### src/rtl/hub75_pkg.sv
// hub75_pkg: shared definitions for the HUB75 scan sequencer.
//   - scan_state_e : sequencer FSM states (GAP exists only with HUB75_ROW_GAP_EN)
//   - ROW_W        : width of the panel row address (A..D)
//   - FLD_*        : position of each colour field in rd_data, in units of BPC bits
// Optional feature macro: HUB75_ROW_GAP_EN
package hub75_pkg;

    localparam int unsigned ROW_W      = 4;
    localparam int unsigned NUM_FIELDS = 6;

    // rd_data = {r0, g0, b0, r1, g1, b1}; field f occupies bits [f*BPC +: BPC]
    localparam int unsigned FLD_R0 = 5;
    localparam int unsigned FLD_G0 = 4;
    localparam int unsigned FLD_B0 = 3;
    localparam int unsigned FLD_R1 = 2;
    localparam int unsigned FLD_G1 = 1;
    localparam int unsigned FLD_B1 = 0;

`ifdef HUB75_ROW_GAP_EN
    typedef enum logic [2:0] {
        ST_IDLE,
        ST_FETCH,
        ST_SHIFT,
        ST_LATCH,
        ST_DISPLAY,
        ST_GAP
    } scan_state_e;
`else
    typedef enum logic [2:0] {
        ST_IDLE,
        ST_FETCH,
        ST_SHIFT,
        ST_LATCH,
        ST_DISPLAY
    } scan_state_e;
`endif

endpackage

### src/rtl/hub75_bcm_timer.sv
// hub75_bcm_timer: down-counter that sets the LED on-time of one bit plane.
// Ports:
//   clk, rst  : clock, synchronous active-high reset
//   load      : load load_val (one cycle before the timed interval starts)
//   load_val  : interval length in cycles
//   expire    : high in the last cycle of the interval
module hub75_bcm_timer #(
    parameter int unsigned CNT_W = 7
) (
    input  logic             clk,
    input  logic             rst,
    input  logic             load,
    input  logic [CNT_W-1:0] load_val,
    output logic             expire
);

    logic [CNT_W-1:0] cnt_q, cnt_d;

    always_comb begin
        cnt_d = cnt_q;
        if (load) begin
            cnt_d = load_val;
        end else if (cnt_q != '0) begin
            cnt_d = cnt_q - 1'b1;
        end
    end

    always_ff @(posedge clk) begin
        if (rst) begin
            cnt_q <= '0;
        end else begin
            cnt_q <= cnt_d;
        end
    end

    // Count N..1 spans exactly N cycles after the load.
    always_comb begin
        expire = (cnt_q == CNT_W'(1));
    end

endmodule

### src/rtl/hub75_scan_ctrl.sv
// hub75_scan_ctrl: HUB75 32-row panel scan sequencer with bit-angle modulation.
// Reads pixel words from a frame buffer, shifts one bit plane per pass into the
// column drivers, latches it, and lights it for BASE_ON<<plane cycles, stepping
// through 16 scan rows per frame.
// Ports:
//   clk, rst          : clock, synchronous active-high reset
//   en                : run scanning (checked at frame boundaries)
//   rd_addr / rd_data : frame-buffer read port {row, col}; data one cycle later
//   A, B, C, D        : panel row address bits 0..3
//   R0..B1            : column data, top/bottom half
//   SCLK, LAT, OE     : shift clock, latch strobe, output enable (active-low)
//   frame_done        : one-cycle pulse after the last plane of row 15
// Optional feature macro: HUB75_ROW_GAP_EN inserts ROW_GAP blank cycles on
// each row change, switching A..D at the start of the blank.
module hub75_scan_ctrl
    import hub75_pkg::*;
#(
    parameter int unsigned COLS    = 64,
    parameter int unsigned BPC     = 4,
    parameter int unsigned BASE_ON = 8,
    parameter int unsigned ROW_GAP = 4
) (
    input  logic                            clk,
    input  logic                            rst,
    input  logic                            en,
    output logic [ROW_W+$clog2(COLS)-1:0]   rd_addr,
    input  logic [6*BPC-1:0]                rd_data,
    output logic                            A,
    output logic                            B,
    output logic                            C,
    output logic                            D,
    output logic                            R0,
    output logic                            G0,
    output logic                            B0,
    output logic                            R1,
    output logic                            G1,
    output logic                            B1,
    output logic                            SCLK,
    output logic                            LAT,
    output logic                            OE,
    output logic                            frame_done
);

    localparam int unsigned COL_W   = $clog2(COLS);
    localparam int unsigned PLANE_W = (BPC > 1) ? $clog2(BPC) : 1;
    localparam int unsigned CNT_W   = $clog2(BASE_ON) + BPC;
    localparam int unsigned ADDR_W  = ROW_W + COL_W;

    scan_state_e              state_q, state_d;
    logic [ROW_W-1:0]         row_q, row_d;
    logic [PLANE_W-1:0]       plane_q, plane_d;
    logic [COL_W-1:0]         col_q, col_d;
    logic                     phase_q, phase_d;
    logic [ROW_W-1:0]         ad_q, ad_d;
    logic [ADDR_W-1:0]        rd_addr_q, rd_addr_d;
    logic [NUM_FIELDS-1:0]    pix_q, pix_d;
    logic                     frame_done_q, frame_done_d;

    logic                     timer_load;
    logic [CNT_W-1:0]         timer_val;
    logic                     timer_expire;

    logic [NUM_FIELDS-1:0]    plane_bits;
    logic [NUM_FIELDS-1:0]    pins;
    logic [ROW_W-1:0]         row_inc;
    logic [COL_W-1:0]         col_inc;
    logic                     plane_last;

`ifdef HUB75_ROW_GAP_EN
    localparam int unsigned GAP_W = $clog2(ROW_GAP + 1);
    logic [GAP_W-1:0]         gap_q, gap_d;
`else
    // ROW_GAP only matters when the blanking gap is built in.
    logic                     unused_row_gap;
    always_comb begin
        unused_row_gap = (ROW_GAP != 0);
    end
`endif

    // Select bit `plane` of every colour field in the incoming pixel word.
    always_comb begin
        plane_bits = '0;
        for (int unsigned f = 0; f < NUM_FIELDS; f++) begin
            plane_bits[f] = rd_data[f*BPC + 32'(plane_q)];
        end
    end

    always_comb begin
        row_inc    = row_q + 1'b1;
        col_inc    = col_q + 1'b1;
        plane_last = (plane_q == PLANE_W'(BPC - 1));
        timer_val  = CNT_W'(BASE_ON) << plane_q;
    end

    always_comb begin
        state_d      = state_q;
        row_d        = row_q;
        plane_d      = plane_q;
        col_d        = col_q;
        phase_d      = phase_q;
        ad_d         = ad_q;
        rd_addr_d    = rd_addr_q;
        pix_d        = pix_q;
        frame_done_d = 1'b0;
        timer_load   = 1'b0;
`ifdef HUB75_ROW_GAP_EN
        gap_d        = gap_q;
`endif

        case (state_q)
            ST_IDLE: begin
                if (en) begin
                    state_d   = ST_FETCH;
                    row_d     = '0;
                    plane_d   = '0;
                    rd_addr_d = '0;
                end
            end

            ST_FETCH: begin
                col_d   = '0;
                phase_d = 1'b0;
                state_d = ST_SHIFT;
`ifdef HUB75_ROW_GAP_EN
                // The read address stays put through the gap, so the first
                // pixel word is still on rd_data when shifting starts.
                if ((plane_q == '0) && (row_q != ad_q)) begin
                    state_d = ST_GAP;
                    ad_d    = row_q;
                    gap_d   = GAP_W'(ROW_GAP);
                end
`endif
            end

`ifdef HUB75_ROW_GAP_EN
            ST_GAP: begin
                if (gap_q <= GAP_W'(1)) begin
                    state_d = ST_SHIFT;
                end else begin
                    gap_d = gap_q - 1'b1;
                end
            end
`endif

            ST_SHIFT: begin
                if (!phase_q) begin
                    // Word for this column is on rd_data now; hold it for the
                    // SCLK-high half and request the next column.
                    phase_d   = 1'b1;
                    pix_d     = plane_bits;
                    rd_addr_d = {row_q, col_inc};
                end else begin
                    phase_d = 1'b0;
                    if (col_q == COL_W'(COLS - 1)) begin
                        state_d = ST_LATCH;
                        // Row address moves on the edge into LATCH so it is
                        // never seen changing while OE is active.
                        if (plane_q == '0) begin
                            ad_d = row_q;
                        end
                    end else begin
                        col_d = col_inc;
                    end
                end
            end

            ST_LATCH: begin
                state_d    = ST_DISPLAY;
                timer_load = 1'b1;
            end

            ST_DISPLAY: begin
                if (timer_expire) begin
                    state_d = ST_FETCH;
                    if (!plane_last) begin
                        plane_d   = plane_q + 1'b1;
                        rd_addr_d = {row_q, {COL_W{1'b0}}};
                    end else begin
                        plane_d   = '0;
                        row_d     = row_inc;
                        rd_addr_d = {row_inc, {COL_W{1'b0}}};
                        if (row_q == '1) begin
                            frame_done_d = 1'b1;
                            if (!en) begin
                                state_d = ST_IDLE;
                            end
                        end
                    end
                end
            end

            default: begin
                state_d = ST_IDLE;
            end
        endcase
    end

    always_ff @(posedge clk) begin
        if (rst) begin
            state_q      <= ST_IDLE;
            row_q        <= '0;
            plane_q      <= '0;
            col_q        <= '0;
            phase_q      <= 1'b0;
            ad_q         <= '0;
            rd_addr_q    <= '0;
            pix_q        <= '0;
            frame_done_q <= 1'b0;
`ifdef HUB75_ROW_GAP_EN
            gap_q        <= '0;
`endif
        end else begin
            state_q      <= state_d;
            row_q        <= row_d;
            plane_q      <= plane_d;
            col_q        <= col_d;
            phase_q      <= phase_d;
            ad_q         <= ad_d;
            rd_addr_q    <= rd_addr_d;
            pix_q        <= pix_d;
            frame_done_q <= frame_done_d;
`ifdef HUB75_ROW_GAP_EN
            gap_q        <= gap_d;
`endif
        end
    end

    hub75_bcm_timer #(
        .CNT_W (CNT_W)
    ) u_bcm_timer (
        .clk      (clk),
        .rst      (rst),
        .load     (timer_load),
        .load_val (timer_val),
        .expire   (timer_expire)
    );

    // Data pins show the live word in phase 0 and the held copy in phase 1,
    // so they are stable across the SCLK rising edge.
    always_comb begin
        pins = '0;
        if (state_q == ST_SHIFT) begin
            pins = phase_q ? pix_q : plane_bits;
        end
        R0 = pins[FLD_R0];
        G0 = pins[FLD_G0];
        B0 = pins[FLD_B0];
        R1 = pins[FLD_R1];
        G1 = pins[FLD_G1];
        B1 = pins[FLD_B1];

        OE         = (state_q != ST_DISPLAY);
        LAT        = (state_q == ST_LATCH);
        SCLK       = (state_q == ST_SHIFT) && phase_q;
        {D, C, B, A} = ad_q;
        rd_addr    = rd_addr_q;
        frame_done = frame_done_q;
    end

endmodule

### config.mk
export PLATFORM = asap7
export DESIGN_NAME = hub75_scan_ctrl
export DESIGN_NICKNAME = d
export VERILOG_FILES = /design/src/rtl/hub75_pkg.sv /design/src/rtl/hub75_bcm_timer.sv /design/src/rtl/hub75_scan_ctrl.sv
export SDC_FILE = /design/constraint.sdc
export NUM_CORES = 1
export LEC_CHECK = 0
export BUFFER_PORTS_ARGS = -buffer_cell BUFx4_ASAP7_75t_R
export CAP_MARGIN = 20
export CORE_MARGIN = 3
export CORE_UTILIZATION = 50
export CORNER = BC
export DETAILED_ROUTE_END_ITERATION = 8
export GPL_ROUTABILITY_DRIVEN = 0
export GPL_TIMING_DRIVEN = 0
export PLACE_DENSITY = 0.77
export REMOVE_ABC_BUFFERS = 1
export SLEW_MARGIN = 20
export SYNTH_ARGS = -nofsm -noshare
export SYNTH_HDL_FRONTEND = slang
export SYNTH_SLANG_ARGS = --single-unit
### constraint.sdc
# times in ps, capacitances in fF
create_clock -name clk -period 330 [get_ports clk]
set_input_delay 16.5 -clock clk [delete_from_list [all_inputs] [get_ports clk]]
set_output_delay 16.5 -clock clk [all_outputs]
set_load 5 [all_outputs]
# Word-level counts from Yosys, hierarchy flattened

Cells that the tools add are included.

Register bits after elaboration: 44
Output and inout port bits: 24
Logic and storage cells: 104

Add/subtract/negate cells: 9
Magnitude comparators: 6
Equal/unequal tests: 16
Shift operators: 1
Multiplexer cells: 44
Bitwise operators: 3
Reduce and logical (&&, ||, !) cells: 15

Operator list:

| cell                                                       | count |
|---|---|
| two-way mux 10 bit                                         | 4 |
| case mux 10 bit (3 select lines)                           | 1 |
| binary-select mux 1 bit (select 5 bit)                     | 5 |
| two-way mux 6 bit                                          | 4 |
| AND reduction 4 bit                                        | 4 |
| case mux 3 bit (5 select lines)                            | 1 |
| two-way mux 7 bit                                          | 2 |
| != test 2 bit, second input constant                       | 7 |
| adder 5 x 2 -> 6 bit, first input constant                 | 2 |
| less-than comparator 5 x 6 -> 1 bit, second input constant | 2 |
| less-than comparator 6 bit, second input constant          | 2 |
| two-way mux 1 bit                                          | 12 |
| two-way mux 3 bit                                          | 4 |
| two-way mux 4 bit                                          | 3 |
| case mux 6 bit (2 select lines)                            | 1 |
| adder 4 x 2 -> 5 bit, first input constant                 | 2 |
| case mux 4 bit (2 select lines)                            | 1 |
| == test 7 x 1 -> 1 bit, second input constant              | 1 |
| nonzero test 7 bit                                         | 1 |
| << shifter 4 x 2 -> 7 bit, first input constant            | 1 |
| subtractor 7 x 1 -> 7 bit, second input constant           | 1 |
| adder 6 x 1 -> 6 bit, second input constant                | 1 |
| == test 3 x 2 -> 1 bit, second input constant              | 2 |
| == test 6 bit, second input constant                       | 1 |
| other kinds (22)                                           | 29 |

# Logic depth before layout (Yosys ltp)

Gate-level depths: netlist (run 1).

Word-level depth: 5
Mapped depth: 7
Depth with buffers taken out: 5

# By module

A second synthesis (run 1) with hierarchy kept.

Cell total of the unflattened synthesis: 326
Area, all modules: 38.885 um2

By module, submodules not included:

| module          | times used | cells an instance | area each (um2) | sequential area each (um2) |
|---|---|---|---|---|
| hub75_scan_ctrl | 1          | 281               | 32.718          | 10.789 |
| hub75_bcm_timer | 1          | 45                | 6.167           | 2.041 |

# Least setup slack after synthesis (run 1)

OpenSTA, ideal clock, no wires.

Kind: register to output
Start point: reg plane_q[0]
End point: out B0
Data arrival time: 181.6 ps
Data required time: 313.5 ps
Path slack: 131.9 ps
Cell stages (with the launch flop): 8
Cell sequence: DFFHQNx1 BUFx2 BUFx2 INVx1 OAI21x1 AO21x1 NAND2x1 OA211x2

Longest elaborated chain between the ends: 5

RTL lines:

| what                                    | line                   | source |
|---|---|---|
| start: declaration                      | hub75_scan_ctrl.sv:51  | `logic [PLANE_W-1:0] plane_q, plane_d;` |
| start signal: assignment                | hub75_scan_ctrl.sv:215 | `plane_q <= plane_d;` |
| adder 4 x 2 -> 5 bit                    | hub75_scan_ctrl.sv:84  | `plane_bits[f] = rd_data[f*BPC + 32'(plane_q)];` |
| binary-select mux 1 bit (select 5 bit)  | hub75_scan_ctrl.sv:84  |  |
| two-way mux 1 bit (implied by the code) | hub75_scan_ctrl.sv:84  |  |
| two-way mux 6 bit                       | -                      |  |
| two-way mux 6 bit                       | hub75_scan_ctrl.sv:242 | `if (state_q == ST_SHIFT) begin` |
| end: declaration                        | hub75_scan_ctrl.sv:34  | `output logic B0,` |

Every way passes these cells. The select of a mux whose other input is x is not followed.

# Worst setup path after layout (run 1)

Start point: reg plane_q[0]
End point: out G0

Longest elaborated chain between the ends: 5

RTL lines:

| what                                    | line                   | source |
|---|---|---|
| adder 5 x 2 -> 6 bit                    | hub75_scan_ctrl.sv:84  |  |
| binary-select mux 1 bit (select 5 bit)  | hub75_scan_ctrl.sv:84  |  |
| two-way mux 1 bit (implied by the code) | hub75_scan_ctrl.sv:84  |  |
| two-way mux 6 bit                       | -                      |  |
| two-way mux 6 bit                       | hub75_scan_ctrl.sv:242 |  |
| end: declaration                        | hub75_scan_ctrl.sv:33  | `output logic G0,` |

Every way passes these cells. The select of a mux whose other input is x is not followed.

==> flow_metrics.tcl, run 1 <==
set metrics [dict create \
    status "finished clean" \
    yosysWarnings 1 \
    clockBufferDepth 2 \
    ys_seq_elements 44 \
    r2r_slack_ps 80 \
    setup_tns_ps 0 \
    wl_per_cell_um 1.79 \
    synthAdderAreaFrac 0 \
    start_util 0.525 \
    final_area_um2 44.2 \
    p_sw_frac 0.398 \
    clkPwrFrac 0.103 \
    drive_above_1_share 0.348 \
    worst_ep_required_time_ps 314 \
    port_buffers 50 \
    tightest_slew_ps 140 \
    cts_tree "done" \
    reg2regPathDepth 4 \
    postCtsSetupRepairBufs 0 \
    fin_crit_sh 0.893 \
    power.density_nw_per_um2 21600 \
    grt_overflow 0 \
    slowest_delay_ps 77 \
    row_count 31 \
    setup_viol 0 \
    synth_cells 324 \
    crit_arrival_ps 278 \
    hp-class "in2reg" \
    p_seq_frac 0.386 \
    synth_compound_area_frac 0.273 \
    multi_input_comb_area_um2 21.6 \
    htree_num_levels 2 \
    end_kind "output pin" \
    fin_worst_skew_ps 3.54 \
    drtPass1Iterations 4 \
    grt_max_degree 34 \
    crit_chain "INVx1, OAI21x1, AO21x1, NAND2x1, OA211x2, BUFx4" \
    switching_power_mw 0.381 \
    core_area_um2 72.8 \
    drc 0 \
    antennaDiodeCount 0 \
    ir_drop_mv 4.56 \
    synthXorXnorAreaFrac 0.00839 \
    ys_seq_area_frac 0.336 \
    p_leak_nw 28.1 \
    synth_comb_area_leader "simple AND/OR/NAND/NOR gates" \
    path_class "reg2out" \
    grt_pass1_wl_mm 1.22 \
    yosys.area_share.simple 0.284 \
    relSlewSlack 0.562 \
    whs_path_depth 3 \
    final_nets 388 \
    drt-total-wl_um 760 \
    start_kind "register" \
    reg2reg_to "col_q[2]" \
    clock_sinks 44 \
    drt_iter0_drc 74 \
    ioPinCount 51 \
    maxSlewViolCount 0 \
    syn_area_um2 38.2 \
    avgViaCountPerCell 6.70 \
    synth.area.top_cells "DFFHQNx1 34%, OA211x2 9.2%, NAND2x1 8.7%" \
    clock.fmax_mhz 3390 \
    path_max_fanout 26 \
    root_buffer "BUFx2" \
    hold_start "rst" \
    clock_latency_ps 40 \
    synth_cell_type_count 29 \
    synth_common_cells "44 x DFFHQNx1, 44 x INVx1, 38 x NAND2x1, 30 x OA211x2, 26 x AND3x1" \
    clk_pin_slew_ps 28 \
    synth_top_cell_area_share 0.336 \
    rr_startpoint "state_q[1]" \
    ys.flop_type "DFFHQNx1" \
    synthArstFlopShare 0 \
    min_to "col_q[0]" \
    dpl_cell_area_um2 43.5 \
    cp_slowest_cell "DFFHQNx2" \
    layout_min_cycle_time_ps 295 \
    cts_buffers 5 \
    avgSynthCellArea_um2 0.118 \
    grt_use_total 0.0425 \
    die_y_um 14.7 \
    fillers 397 \
    yosysTopAreaCell "DFFHQNx1" \
    grt_pass1_vias 2550 \
    p_int_mw 0.575 \
    vias 2839 \
    pwr-share-comb 0.510 \
    grt_setup_unrepaired "no" \
    place_hpwl_um 585 \
    ant_nets 0 \
    die_area_um2 217 \
    fp.dieW_um 14.7 \
    area_growth_pct 15.6 \
    hold_viol 0 \
    maxCapViolCount 0 \
    regArea_um2 12.8 \
]
metal layers:
| layer | vias up | part of all wire | wire [um] | global-route usage |
|---|---|---|---|---|
| M3 | 155 | 0.42 | 319 | 0.0723 |
| M4 | 22 | 0.16 | 120 | 0.0356 |
| M5 | 0 | 0.033 | 25 | 0.0101 |
| M7 | - | 0 | 0 | 0 |
| M1 | 1183 | - | - | - |
| M6 | 0 | 0 | 0 | 0 |
| M2 | 1479 | 0.39 | 294 | 0.0915 |
worst max-delay path by stage:
stage | startpoint | endpoint | slack, ps
finish | plane_q[0] | G0 | 35
floorplan | phase_q | rd_addr[9] | 93
CTS | plane_q[0] | G0 | 4
global route | plane_q[0] | G0 | 26
detailed placement | plane_q[0] | G0 | 52
global placement | plane_q[0] | R1 | 55
power by group through the flow:
stage | clock network, mW | logic [mW] | registers, mW
after global placement | 0 | 0.480 | 0.377
final | 0.0985 | 0.488 | 0.369
after CTS | 0.100 | 0.491 | 0.369
after global routing | 0.105 | 0.514 | 0.374
after floorplan | 0 | 0.398 | 0.370
after detailed placement | 0 | 0.489 | 0.378
registers in the layout, summed over array words and instances, names as in the netlist:
signal	cells
row_q	4
plane_q	2
u_bcm_timer.cnt_q	7
state_q	3
frame_done	1
phase_q	1
rd_addr	10
ad_q	4
col_q	6
pix_q	6
area by class of cell:
cell class | count | share of cell area
tap | 62 | 0.0409
inverter | 45 | 0.0449
multi-input combinational | 213 | 0.489
sequential | 44 | 0.291
timing repair buffer | 52 | 0.120
clock buffer | 8 | 0.0142
per-stage QoR:
step | hold slack [ps] | worst slack [ps] | instances | power (mW) | util
after global routing | 8.25 | 25.8 | 424 | 0.993 | 0.607
after floorplan | 11.2 | 93.3 | 302 | 0.768 | -
after global placement | 40.3 | 55.1 | 414 | 0.857 | 0.596
after CTS | 8.58 | 3.99 | 424 | 0.960 | 0.607
final | 9.05 | 35.3 | 424 | 0.956 | 0.607
after detailed placement | 40.0 | 51.9 | 415 | 0.866 | 0.598
cell families (layout without fill, tap and decap cells):
kind of cell	count (synthesis)	after routing
DFF	44	44
xor gates and xnor gates	2	2
AOI/OAI and AO/OA	91	91
and+or+nand+nor	120	120
buffers and inverters	67	105
worst max-delay path, delay by kind of cell (launching register included):
kind                   cells  cell delay (ps)
AND/OR/NAND/NOR            1                6
flip-flops                 1               77
buffers and inverters      2               74
AO/OA/AOI/OAI              3               70
cell usage in the layout (no fill, tap or decap), types with 4 or more instances in the layout:
master,synthesis,final
OAI21x1,10,10
NOR2x1,9,9
BUFx4,0,50
AO32x1,5,5
NAND2x1,38,38
BUFx2,17,8
AOI211x1,8,8
AND5x1,4,4
OR3x1,11,11
OA211x2,30,30
INVx1,44,44
OA21x2,5,5
AO21x1,24,24
DFFHQNx1,44,43
OR2x2,11,11
AND2x2,14,14
AND3x1,26,26
AOI21x1,6,6
timing repair:
action,4_1_cts,5_1_grt
resized for setup,0,1
hold endpoints to repair,9,0
hold buffers,1,0
setup endpoints to repair,0,6
Power figures use the tool's default switching activity.
==> run 2, diff against run 1 <==
Settings changed: CORE_ASPECT_RATIO from default to 1.25, CORE_UTILIZATION 50 to 61, CTS_BUF_LIST from default to BUFx4_ASAP7_75t_R BUFx8_ASAP7_75t_R BUFx16f_ASAP7_75t_R, PLACE_DENSITY 0.77 to 0.9.
==> flow_metrics.tcl, run 2 (synthesis gave the netlist of run 1 again) <==
set metrics [dict create \
    power_mw 0.969 \
    core_area_um2 58.8 \
    drt_iter0_drc 87 \
    start_util 0.651 \
    place_hpwl_um 607 \
    path_max_fanout 26 \
    die_y_um 14.9 \
    clock_sinks 44 \
    drtPass1Iterations 4 \
    drc 0 \
    antennaDiodeCount 0 \
    clock_latency_ps 43 \
    maxCapViolCount 0 \
    relSlewSlack 0.536 \
    final_nets 388 \
    layout_min_cycle_time_ps 292 \
    grt_use_total 0.0498 \
    fin_worst_skew_ps 2.70 \
    largest_reg_flops 10 \
    grt_pass1_vias 2702 \
    start_kind "register" \
    postCtsSetupRepairBufs 0 \
    layout_common_cells "55 x BUFx4, 44 x INVx1, 43 x DFFHQNx1" \
    post-place-ws_ps 53.4 \
    grt_max_degree 34 \
    final_common_cell "BUFx4" \
    power.density_nw_per_um2 21900 \
    placed_cells 415 \
    fin_crit_sh 0.885 \
    status "finished clean" \
    fillers 332 \
    maxSlewViolCount 0 \
    wl_per_cell_um 1.87 \
    fin_ws_ps 37.9 \
    cts_buffers 5 \
    row_count 31 \
    avgViaCountPerCell 6.92 \
    vias 2928 \
    fp.dieW_um 13.1 \
    port_buffers 50 \
    drive_above_1_share 0.346 \
    clockBufferDepth 2 \
    root_buffer "BUFx4" \
    whs_ps 3.81 \
    worst_ep_required_time_ps 314 \
    crit_arrival_ps 276 \
    hold_viol 0 \
    end_kind "output pin" \
    die_area_um2 194 \
    hp-class "in2reg" \
    clk_pin_slew_ps 20 \
    cts_tree "done" \
    path_class "reg2out" \
    ant_nets 0 \
    grt_overflow 0 \
    tightest_slew_ps 148 \
    clock.fmax_mhz 3420 \
    grt_setup_unrepaired "no" \
    p_leak_nw 28.2 \
    instances_no_fill 423 \
    ir_drop_mv 4.63 \
    area_growth_pct 15.7 \
    setup_tns_ps 0 \
    ioPinCount 51 \
    setup_viol 0 \
    htree_num_levels 2 \
    drt-total-wl_um 789 \
    grt_pass1_wl_mm 1.28 \
]
-- run 2: what timing repair did --
action | CTS | global route
hold buffers | 1 | 0
hold endpoints to repair | 10 | 0
gates resized for setup | 0 | 1
endpoints found under the setup margin | 0 | 6
-- run 2: layout make-up --
class | count | area (um2) | area share
clock buffer | 5 | 0.510 | 0.0115
clock inverter | 2 | 0.146 | 0.00330
inverter | 45 | 1.98 | 0.0448
multi-input combinational | 213 | 21.6 | 0.489
sequential | 44 | 12.8 | 0.290
tap | 62 | 1.81 | 0.0409
timing repair buffer | 52 | 5.32 | 0.120
-- run 2: per-layer routing --
layer	track usage	vias to the layer above	wire (um)
M7	0	-	0
M6	0	0	0
M5	0.0161	0	33
M4	0.0377	38	128
M3	0.0962	196	384
M2	0.0942	1512	243
M1	-	1182	-
-- run 2: report_power, final --
group          total (mW)  switching (mW)  internal, mW
logic               0.491           0.248         0.243
registers           0.370          0.0739         0.296
clock network       0.108          0.0681        0.0398
-- run 2: worst max-delay path: stages (launching register included) --
cell and delay, ps:
DFFHQNx2 77, INVx1 51, OAI21x1 19, AO21x1 20, NAND2x1 6, OA211x2 30, BUFx4 23
-- run 2: final timing paths --
check | startpoint | end | slack (ps) | cells after the start
min | rst | col_q[1] | 4 | 3
max reg2reg | state_q[1] | col_q[3] | 78 | 5
min reg2reg | pix_q[0] | pix_q[0] | 41 | 1
max | plane_q[0] | R1 | 38 | 6
-- run 2: per-stage QoR --
stage	utilization	area (um2)
after floorplan	-	36.4
after global placement	0.738	43.3
after detailed placement	0.740	43.5
after CTS	0.753	44.2
after global routing	0.753	44.2
final	0.753	44.2
